--- config.mk ---
export PLATFORM = ihp-sg13g2
export DESIGN_NAME = counter_d_step
export DESIGN_NICKNAME = d
export VERILOG_FILES = /design/src/rtl/counter_d_step_pkg.sv /design/src/rtl/counter_d_next.sv /design/src/rtl/counter_d_step.sv
export SDC_FILE = /design/constraint.sdc
export NUM_CORES = 1
export LEC_CHECK = 0
export ABC_AREA = 1
export BUFFER_PORTS_ARGS = -buffer_cell sg13g2_buf_2
export CAP_MARGIN = 25
export CORE_AREA = 18 18 229 232
export CTS_CLUSTER_SIZE = 4
export DETAILED_ROUTE_END_ITERATION = 6
export DIE_AREA = 0 0 247 250
export PLACE_DENSITY_LB_ADDON = 0.1
export SLEW_MARGIN = 10
export SYNTH_ARGS = -nofsm -noshare
export SYNTH_HDL_FRONTEND = slang
export SYNTH_SLANG_ARGS = --single-unit
--- constraint.sdc ---
create_clock -name clk -period 3.4 [get_ports clk]
set_input_delay 0.34 -clock clk [delete_from_list [all_inputs] [get_ports clk]]
set_output_delay 0.34 -clock clk [all_outputs]
set_load 0.02 [all_outputs]
--- src/rtl/counter_d_step_pkg.sv ---
// Shared widths and the extended-count type used for overflow-free bound compares.
package counter_d_step_pkg;

  localparam int CNT_WIDTH  = 36;
  localparam int STEP_WIDTH = 9;

  // One extra bit so cnt+step and MIN_COUNT+step never alias at full scale.
  typedef logic [CNT_WIDTH:0] ext_cnt_t;

endpackage

--- src/rtl/counter_d_next.sv ---
// Combinational next-count for an enabled edge: step up/down with wrap onto the opposite bound.
module counter_d_next
  import counter_d_step_pkg::*;
#(
  parameter int WIDTH      = CNT_WIDTH,
  parameter int STEP_WIDTH = counter_d_step_pkg::STEP_WIDTH
) (
  input  logic [WIDTH-1:0]      cnt_i,
  input  logic                  updown_i,
  input  logic [STEP_WIDTH-1:0] step_i,
  input  logic [WIDTH-1:0]      min_i,
  input  logic [WIDTH-1:0]      max_i,
  output logic [WIDTH-1:0]      cnt_d_o
);

  logic [WIDTH:0]   cnt_ext;
  logic [WIDTH:0]   step_ext;
  logic [WIDTH:0]   min_ext;
  logic [WIDTH:0]   max_ext;
  logic [WIDTH:0]   sum_ext;
  logic [WIDTH:0]   floor_ext;
  logic [WIDTH-1:0] diff;

  always_comb begin
    cnt_ext   = {1'b0, cnt_i};
    step_ext  = {{(WIDTH + 1 - STEP_WIDTH){1'b0}}, step_i};
    min_ext   = {1'b0, min_i};
    max_ext   = {1'b0, max_i};
    sum_ext   = cnt_ext + step_ext;
    floor_ext = min_ext + step_ext;
    diff      = cnt_i - step_ext[WIDTH-1:0];
  end

  // An out-of-range count falls into the same wrap branches, so no separate
  // correction path is needed; MIN > MAX is handled by the same literal rules.
  always_comb begin
    cnt_d_o = cnt_i;
    if (updown_i) begin
      if (sum_ext > max_ext) cnt_d_o = min_i;
      else                   cnt_d_o = sum_ext[WIDTH-1:0];
    end else begin
      if (cnt_ext < floor_ext) cnt_d_o = max_i;
      else                     cnt_d_o = diff;
    end
  end

endmodule

--- src/rtl/counter_d_step.sv ---
// Programmable up/down step counter with run-time inclusive bounds; cnt is a bare register.
module counter_d_step
  import counter_d_step_pkg::*;
#(
  parameter int WIDTH      = CNT_WIDTH,
  parameter int STEP_WIDTH = counter_d_step_pkg::STEP_WIDTH
) (
  input  logic                  clk,
  input  logic                  rst,
  input  logic                  ena,
  input  logic                  updown,
  input  logic [STEP_WIDTH-1:0] step,
  input  logic [WIDTH-1:0]      MIN_COUNT,
  input  logic [WIDTH-1:0]      MAX_COUNT,
  output logic [WIDTH-1:0]      cnt
);

  logic [WIDTH-1:0] cnt_q;
  logic [WIDTH-1:0] cnt_d;

  counter_d_next #(
    .WIDTH      (WIDTH),
    .STEP_WIDTH (STEP_WIDTH)
  ) u_next (
    .cnt_i    (cnt_q),
    .updown_i (updown),
    .step_i   (step),
    .min_i    (MIN_COUNT),
    .max_i    (MAX_COUNT),
    .cnt_d_o  (cnt_d)
  );

  // ena is a plain per-cycle qualifier; there is no valid/ready handshake.
  always_ff @(posedge clk or negedge rst) begin
    if (!rst)     cnt_q <= '0;
    else if (ena) cnt_q <= cnt_d;
  end

  assign cnt = cnt_q;

endmodule

==> results.toml, run 1 <==
[logic_synthesis]
syn_avg_cell_area_um2 = 9.19
synth_top_cell_area_share_pct = 24.7
yosysTopAreaCell = "nand2_1"
synth_nets = 1465
synth-seq-cells = 36
synth_mux_area_share_pct = 0
netlist_instances = 1380
synthSimpleGateAreaFrac_pct = 59.7
ys_top_cells_by_area = "nand2_1 (25%), dfrbpq_1 (14%), nand3_1 (12%), inv_1 (8.3%), nor2_1 (7.8%)"
synth.distinct_cells = 28
synthFlopType = "dfrbpq_1"
synth-compound-area-share_pct = 8.85
syn-cell-area_um2 = 12700
synth-seq-area-share_pct = 13.9
yosys.area_share.xor_xnor_pct = 4.81
synth_most_common_cell = "nand2_1"
synth_common_cells = "nand2_1 (431), inv_1 (194), nand3_1 (174), nor2_1 (137), nor2b_1 (62)"
synth_comb_area_leader = "simple AND/OR/NAND/NOR gates"
synth_warnings = 1

[timing]
rsz0062_at_grt = "yes"
hold_viol = 0
skew_ns = 0.00522
finalSetupViolCount = 0
fmax_mhz = 307
worst_slew_pin_slew_ns = 0.308
relSlewSlack_pct = 87.7
period_share_pct = 95.7
drv_fanout = 0
maxSlewViolCount = 0
layout_min_cycle_time_ns = 3.25

[global_route]
antenna_found_initial = 0
grt_first_pass_wirelength_mm = 61.2
grt_usage_pct = 8.58
grt_pass1_vias = 9299
grt_max_degree = 9
grt_overflow = 0

[status]
outcome = "complete, no violations"

[worst_setup_path]
crit_required_ns = 3.47
cp_max_fo = 8
cp_slowest_cell = "nor4_2"
end_kind = "register"
setup.worst_path.start_class = "input pin"
worst_path_largest_cell_delay_ns = 0.20
arrival_ns = 3.32
criticalPathCategory = "in -> reg"
critPathMostFrequentCell = "nand2_2"

[die]
die_y_um = 250
rows = 56
taps = 0
fp.dieW_um = 247
core_um2 = 44600
initial_core_util_pct = 28.4
io-pin-count = 121
dieArea_um2 = 61800

[worst_hold_path]
worstHoldPathType = "reg -> reg"

[drt]
detail-route-antenna-nets = 0
wl_metal2_mm = 20.5
drtIter0Drc = 417
metal3_length_mm = 18.6
vias_per_cell = 5.36
dr.pass1.iters = 5
vias = 9031
totalWireLength_mm = 40.0
wl_per_cell_um = 23.7
drc_errors = 0
wl_metal4_um = 907

[final_layout]
diodes = 0
final_core_util_pct = 35.7
nets = 1769
largest_reg_flops = 36
synthToLayoutAreaGrowth_pct = 25.7
drive_above_1_share_pct = 16.1
fin_area_um2 = 15900
fillCellCount = 3263

[clock_network]
clk_pin_slew_ns = 0.03
ctsLongestPathBuffers = 2
clockRootBuffer = "buf_8"
cts_hold_buf = 0
cts_sinks = 36
ctsHtreeMaxLevel = 3
cts_tree = "built"
numCtsBuffers = 9
clk_latency_ns = 0.19

[pwr]
p_clk_share_pct = 11.3
p_sw_w = 0.00135
comb_power_share_pct = 63.1
p_leak_nw = 1810
p_int_w = 0.00174
swShare_pct = 43.6
power_density_nw_per_um2 = 194
p_seq_share_pct = 25.6
peakVddDrop_mv = 10.3

[placement]
place_hpwl_mm = 33.9
gp_congestion = 0.499
place_area_um2 = 15100
port-buffer-count = 120

[flow_run]
drv_cap = 0
[final timing paths]
path,start,cells past startpoint,end,slack [ns]
worst max register to register,cnt[1],36,cnt[29],0.27
worst max-delay path,MIN_COUNT[0],37,cnt[8],0.15
worst min-delay path,cnt[23],2,cnt[23],0.38
min in group asynchronous,rst,1,cnt[22],0.44
max in group asynchronous,rst,3,cnt[3],2.27
worst min register to register,cnt[23],2,cnt[23],0.38
[critical path, delay by kind of cell]
kind	cells	cell delay, ns
compound gates	1	0.14
buf+inv	8	0.76
simple gates	28	2.07
[per-layer routing]
metal / share of wire, % / GRT usage [%]
Metal4: 2.3 / 0
Metal5: 0.047 / 0
Metal3: 47 / 14.5
Metal2: 51 / 20.5
[area by class of cell]
cell class | count | area (um2) | share of cell area (%)
repair buffers | 353 | 3370 | 21.2
flip-flops and latches | 36 | 1770 | 11.1
multi-input cells | 1090 | 9510 | 59.6
clock inverters | 4 | 21.8 | 0.137
inverters | 194 | 1060 | 6.65
clock buffers | 9 | 212 | 1.33
[power by group through the flow]
stage,registers (W),clock network (W),logic (W)
5_1_grt,0.000809,0.000377,0.00219
4_1_cts,0.000792,0.000357,0.00186
3_5_place_dp,0.000795,0,0.00185
6_report,0.000791,0.000349,0.00195
3_3_place_gp,0.000796,0,0.00185
2_1_floorplan,0.000808,0,0.00116
[cell usage in the layout (no fill, tap or decap), drive strengths merged]
master,instances
buf,362
nand2,446
nor2,146
dfrbpq,36
nand2b,22
nor2b,74
xnor2,36
nand3,174
inv,198
a21o,8
nor4,6
a22oi,15
o21ai,37
and3,2
a221oi,1
nor3,26
nand4,15
xor2,6
nand3b,4
and2,16
a21oi,56
[logic make-up (layout without fill, tap and decap cells)]
group / after synthesis / after routing
and+or+nand+nor: 931 / 931
buffers and inverters: 254 / 560
AOI/OAI and AO/OA: 117 / 117
xor gates and xnor gates: 42 / 42
DFF: 36 / 36
[per-stage QoR]
| stage | hold slack (ns) | power, W | setup slack (ns) | std cells | setup TNS, ns |
|---|---|---|---|---|---|
| 2_1_floorplan | 0.377 | 0.00197 | 0.299 | 1380 | 0 |
| 3_3_place_gp | 0.375 | 0.00264 | -0.308 | 1659 | -9.29 |
| 3_5_place_dp | 0.372 | 0.00264 | -0.336 | 1659 | -9.69 |
| 4_1_cts | 0.381 | 0.00301 | 0.00653 | 1674 | 0 |
| 5_1_grt | 0.407 | 0.00338 | -0.225 | 1686 | -6.48 |
| 6_report | 0.379 | 0.00309 | 0.145 | 1686 | 0 |
[repair_timing]
| item | in CTS | in global routing |
|---|---|---|
| setup buffers | 2 | 12 |
| gates resized for setup | 4 | 77 |
| endpoints found under the setup margin | 35 | 36 |
| cloned | 0 | 0 |
| pin swaps | 1 | 28 |
No activity file was read; power rests on OpenSTA's default activity.
==> run 2: changes to the inputs <==
==> constraint.sdc (replaced) <==
create_clock -name clk -period 4.01 [get_ports clk]
set_input_delay 0.401 -clock clk [delete_from_list [all_inputs] [get_ports clk]]
set_output_delay 0.401 -clock clk [all_outputs]
set_load 0.02 [all_outputs]
==> results.toml, run 2 (synthesis gave the netlist of run 1 again) <==
[pwr]
peakVddDrop_mv = 2.93
p_leak_nw = 1890
power_density_nw_per_um2 = 169

[clock_network]
cts_sinks = 36
clockRootBuffer = "buf_8"
cts_tree = "built"
cts_hold_buf = 0
numCtsBuffers = 9
clk_pin_slew_ns = 0.03
clk_latency_ns = 0.19
ctsLongestPathBuffers = 2
ctsHtreeMaxLevel = 3

[die]
taps = 0
dieArea_um2 = 61800
rows = 56
initial_core_util_pct = 28.4
core_um2 = 44600
fp.dieW_um = 247
io-pin-count = 121
die_y_um = 250

[placement]
port-buffer-count = 120
place_inst = 1538
place_hpwl_mm = 32.8
gp_congestion = 0.496

[drt]
wl_metal4_um = 674
maxUsedRoutingLayer = "Metal4"
wl_metal2_mm = 19.8
wl_per_cell_um = 24.8
totalWireLength_mm = 38.5
drc_errors = 0
vias = 8568
metal3_length_mm = 18.1
dr.pass1.iters = 4
drtIter0Drc = 364
vias_per_cell = 5.51
detail-route-antenna-nets = 0

[timing]
finalSetupViolCount = 0
layout_min_cycle_time_ns = 3.59
drv_fanout = 0
fmax_mhz = 278
period_share_pct = 89.5
maxSlewViolCount = 0
rsz0062_at_grt = "no"
relSlewSlack_pct = 78.8
setup_tns_ns = 0
skew_ns = 0.00875
worst_slew_pin_slew_ns = 0.532
hold_viol = 0

[final_layout]
nets = 1637
drive_above_1_share_pct = 12.8
mostFrequentLayoutCells = "nand2_1 (430), inv_1 (198), nand3_1 (174)"
final_cells = 1554
synthToLayoutAreaGrowth_pct = 13.3
largest_reg_flops = 36
layout_commonest_cell = "nand2_1"
diodes = 0

[worst_setup_path]
endpoint = "cnt[32]"
cp_max_fo = 7
cp_slowest_cell = "o21ai_1"
arrival_ns = 3.64
r2r_setup_slack_ns = 0.50
setup.worst_path.start_class = "input pin"
worstReg2RegStart = "cnt[1]"
reg2reg_depth = 37
cp-startpoint = "step[0]"
criticalPathCategory = "in -> reg"
r2r-end = "cnt[32]"
crit_required_ns = 4.06
end_kind = "register"
critPathMostFrequentCell = "nand2_1"
worst_path_largest_cell_delay_ns = 0.16

[global_route]
grt_max_degree = 9
grt_overflow = 0
antenna_found_initial = 0
grt_pass1_vias = 8944
grt_first_pass_wirelength_mm = 58.7
grt_usage_pct = 8.28

[worst_hold_path]
min_from = "cnt[23]"
worstHoldPathType = "reg -> reg"

[status]
outcome = "complete, no violations"

[flow_run]
drv_cap = 0
==> run 2: cell count changes in the layout (fill, tap and decap cells not counted), moves of 13 or more <==
| cell | change |
|---|---|
| nand2_2 | -17 |
| nor2_1 | +18 |
| buf_8 | -13 |
| nand2_1 | +17 |
| buf_1 | -112 |
| nor2_2 | -18 |
==> run 2: through the flow <==
step | hold WS [ns] | cell area, um2 | setup slack [ns] | power, W | util [%]
after global routing | 0.414 | 14400 | 0.000627 | 0.00265 | 32.2
final | 0.389 | 14400 | 0.419 | 0.00242 | 32.2
after detailed placement | 0.384 | 14100 | 0.0324 | 0.00214 | 31.6
after floorplan | 0.377 | 12700 | 0.848 | 0.00167 | -
after global placement | 0.387 | 14100 | 0.0734 | 0.00214 | 31.6
after CTS | 0.394 | 14300 | 0.238 | 0.00244 | 32.1
==> run 2: final cells by class <==
| type | count | area [um2] |
|---|---|---|
| Clock buffer | 9 | 212 |
| Clock inverter | 4 | 21.8 |
| Fill cell | 3329 | 30200 |
| Inverter | 194 | 1060 |
| Multi-Input combinational cell | 1090 | 9320 |
| Sequential cell | 36 | 1760 |
| Timing Repair Buffer | 221 | 2000 |
==> run 2: worst max-delay path: cells and delay by family <==
kind	cells	cell delay, ns
and+or+nand+nor	27	2.20
buffers and inverters	9	0.75
AOI/OAI and AO/OA	2	0.24
==> run 2: per-layer routing <==
metal | vias to the layer above | global-route usage, %
Metal2 | 3811 | 19.7
Metal5 | - | 0
Metal3 | 86 | 14.0
Metal4 | 0 | 0
Metal1 | 4671 | -
==> run 2: worst min-delay path by stage <==
stage                    to  slack, ns  cells past startpoint
floorplan           cnt[23]       0.38                      2
global placement    cnt[10]       0.39                      2
detailed placement  cnt[10]       0.38                      2
CTS                 cnt[23]       0.39                      2
global route        cnt[23]       0.41                      2
finish              cnt[23]       0.39                      2
==> run 2: what timing repair did <==
action	in CTS	in global routing
endpoints found under the setup margin	0	34
gates resized for setup	0	3
setup buffers	0	3
==> run 2: report_power, final <==
group	internal, W	switching (W)
sequential	0.000590	0.0000951
combinational	0.000575	0.000864
clock	0.000168	0.000128
total	0.00133	0.00109
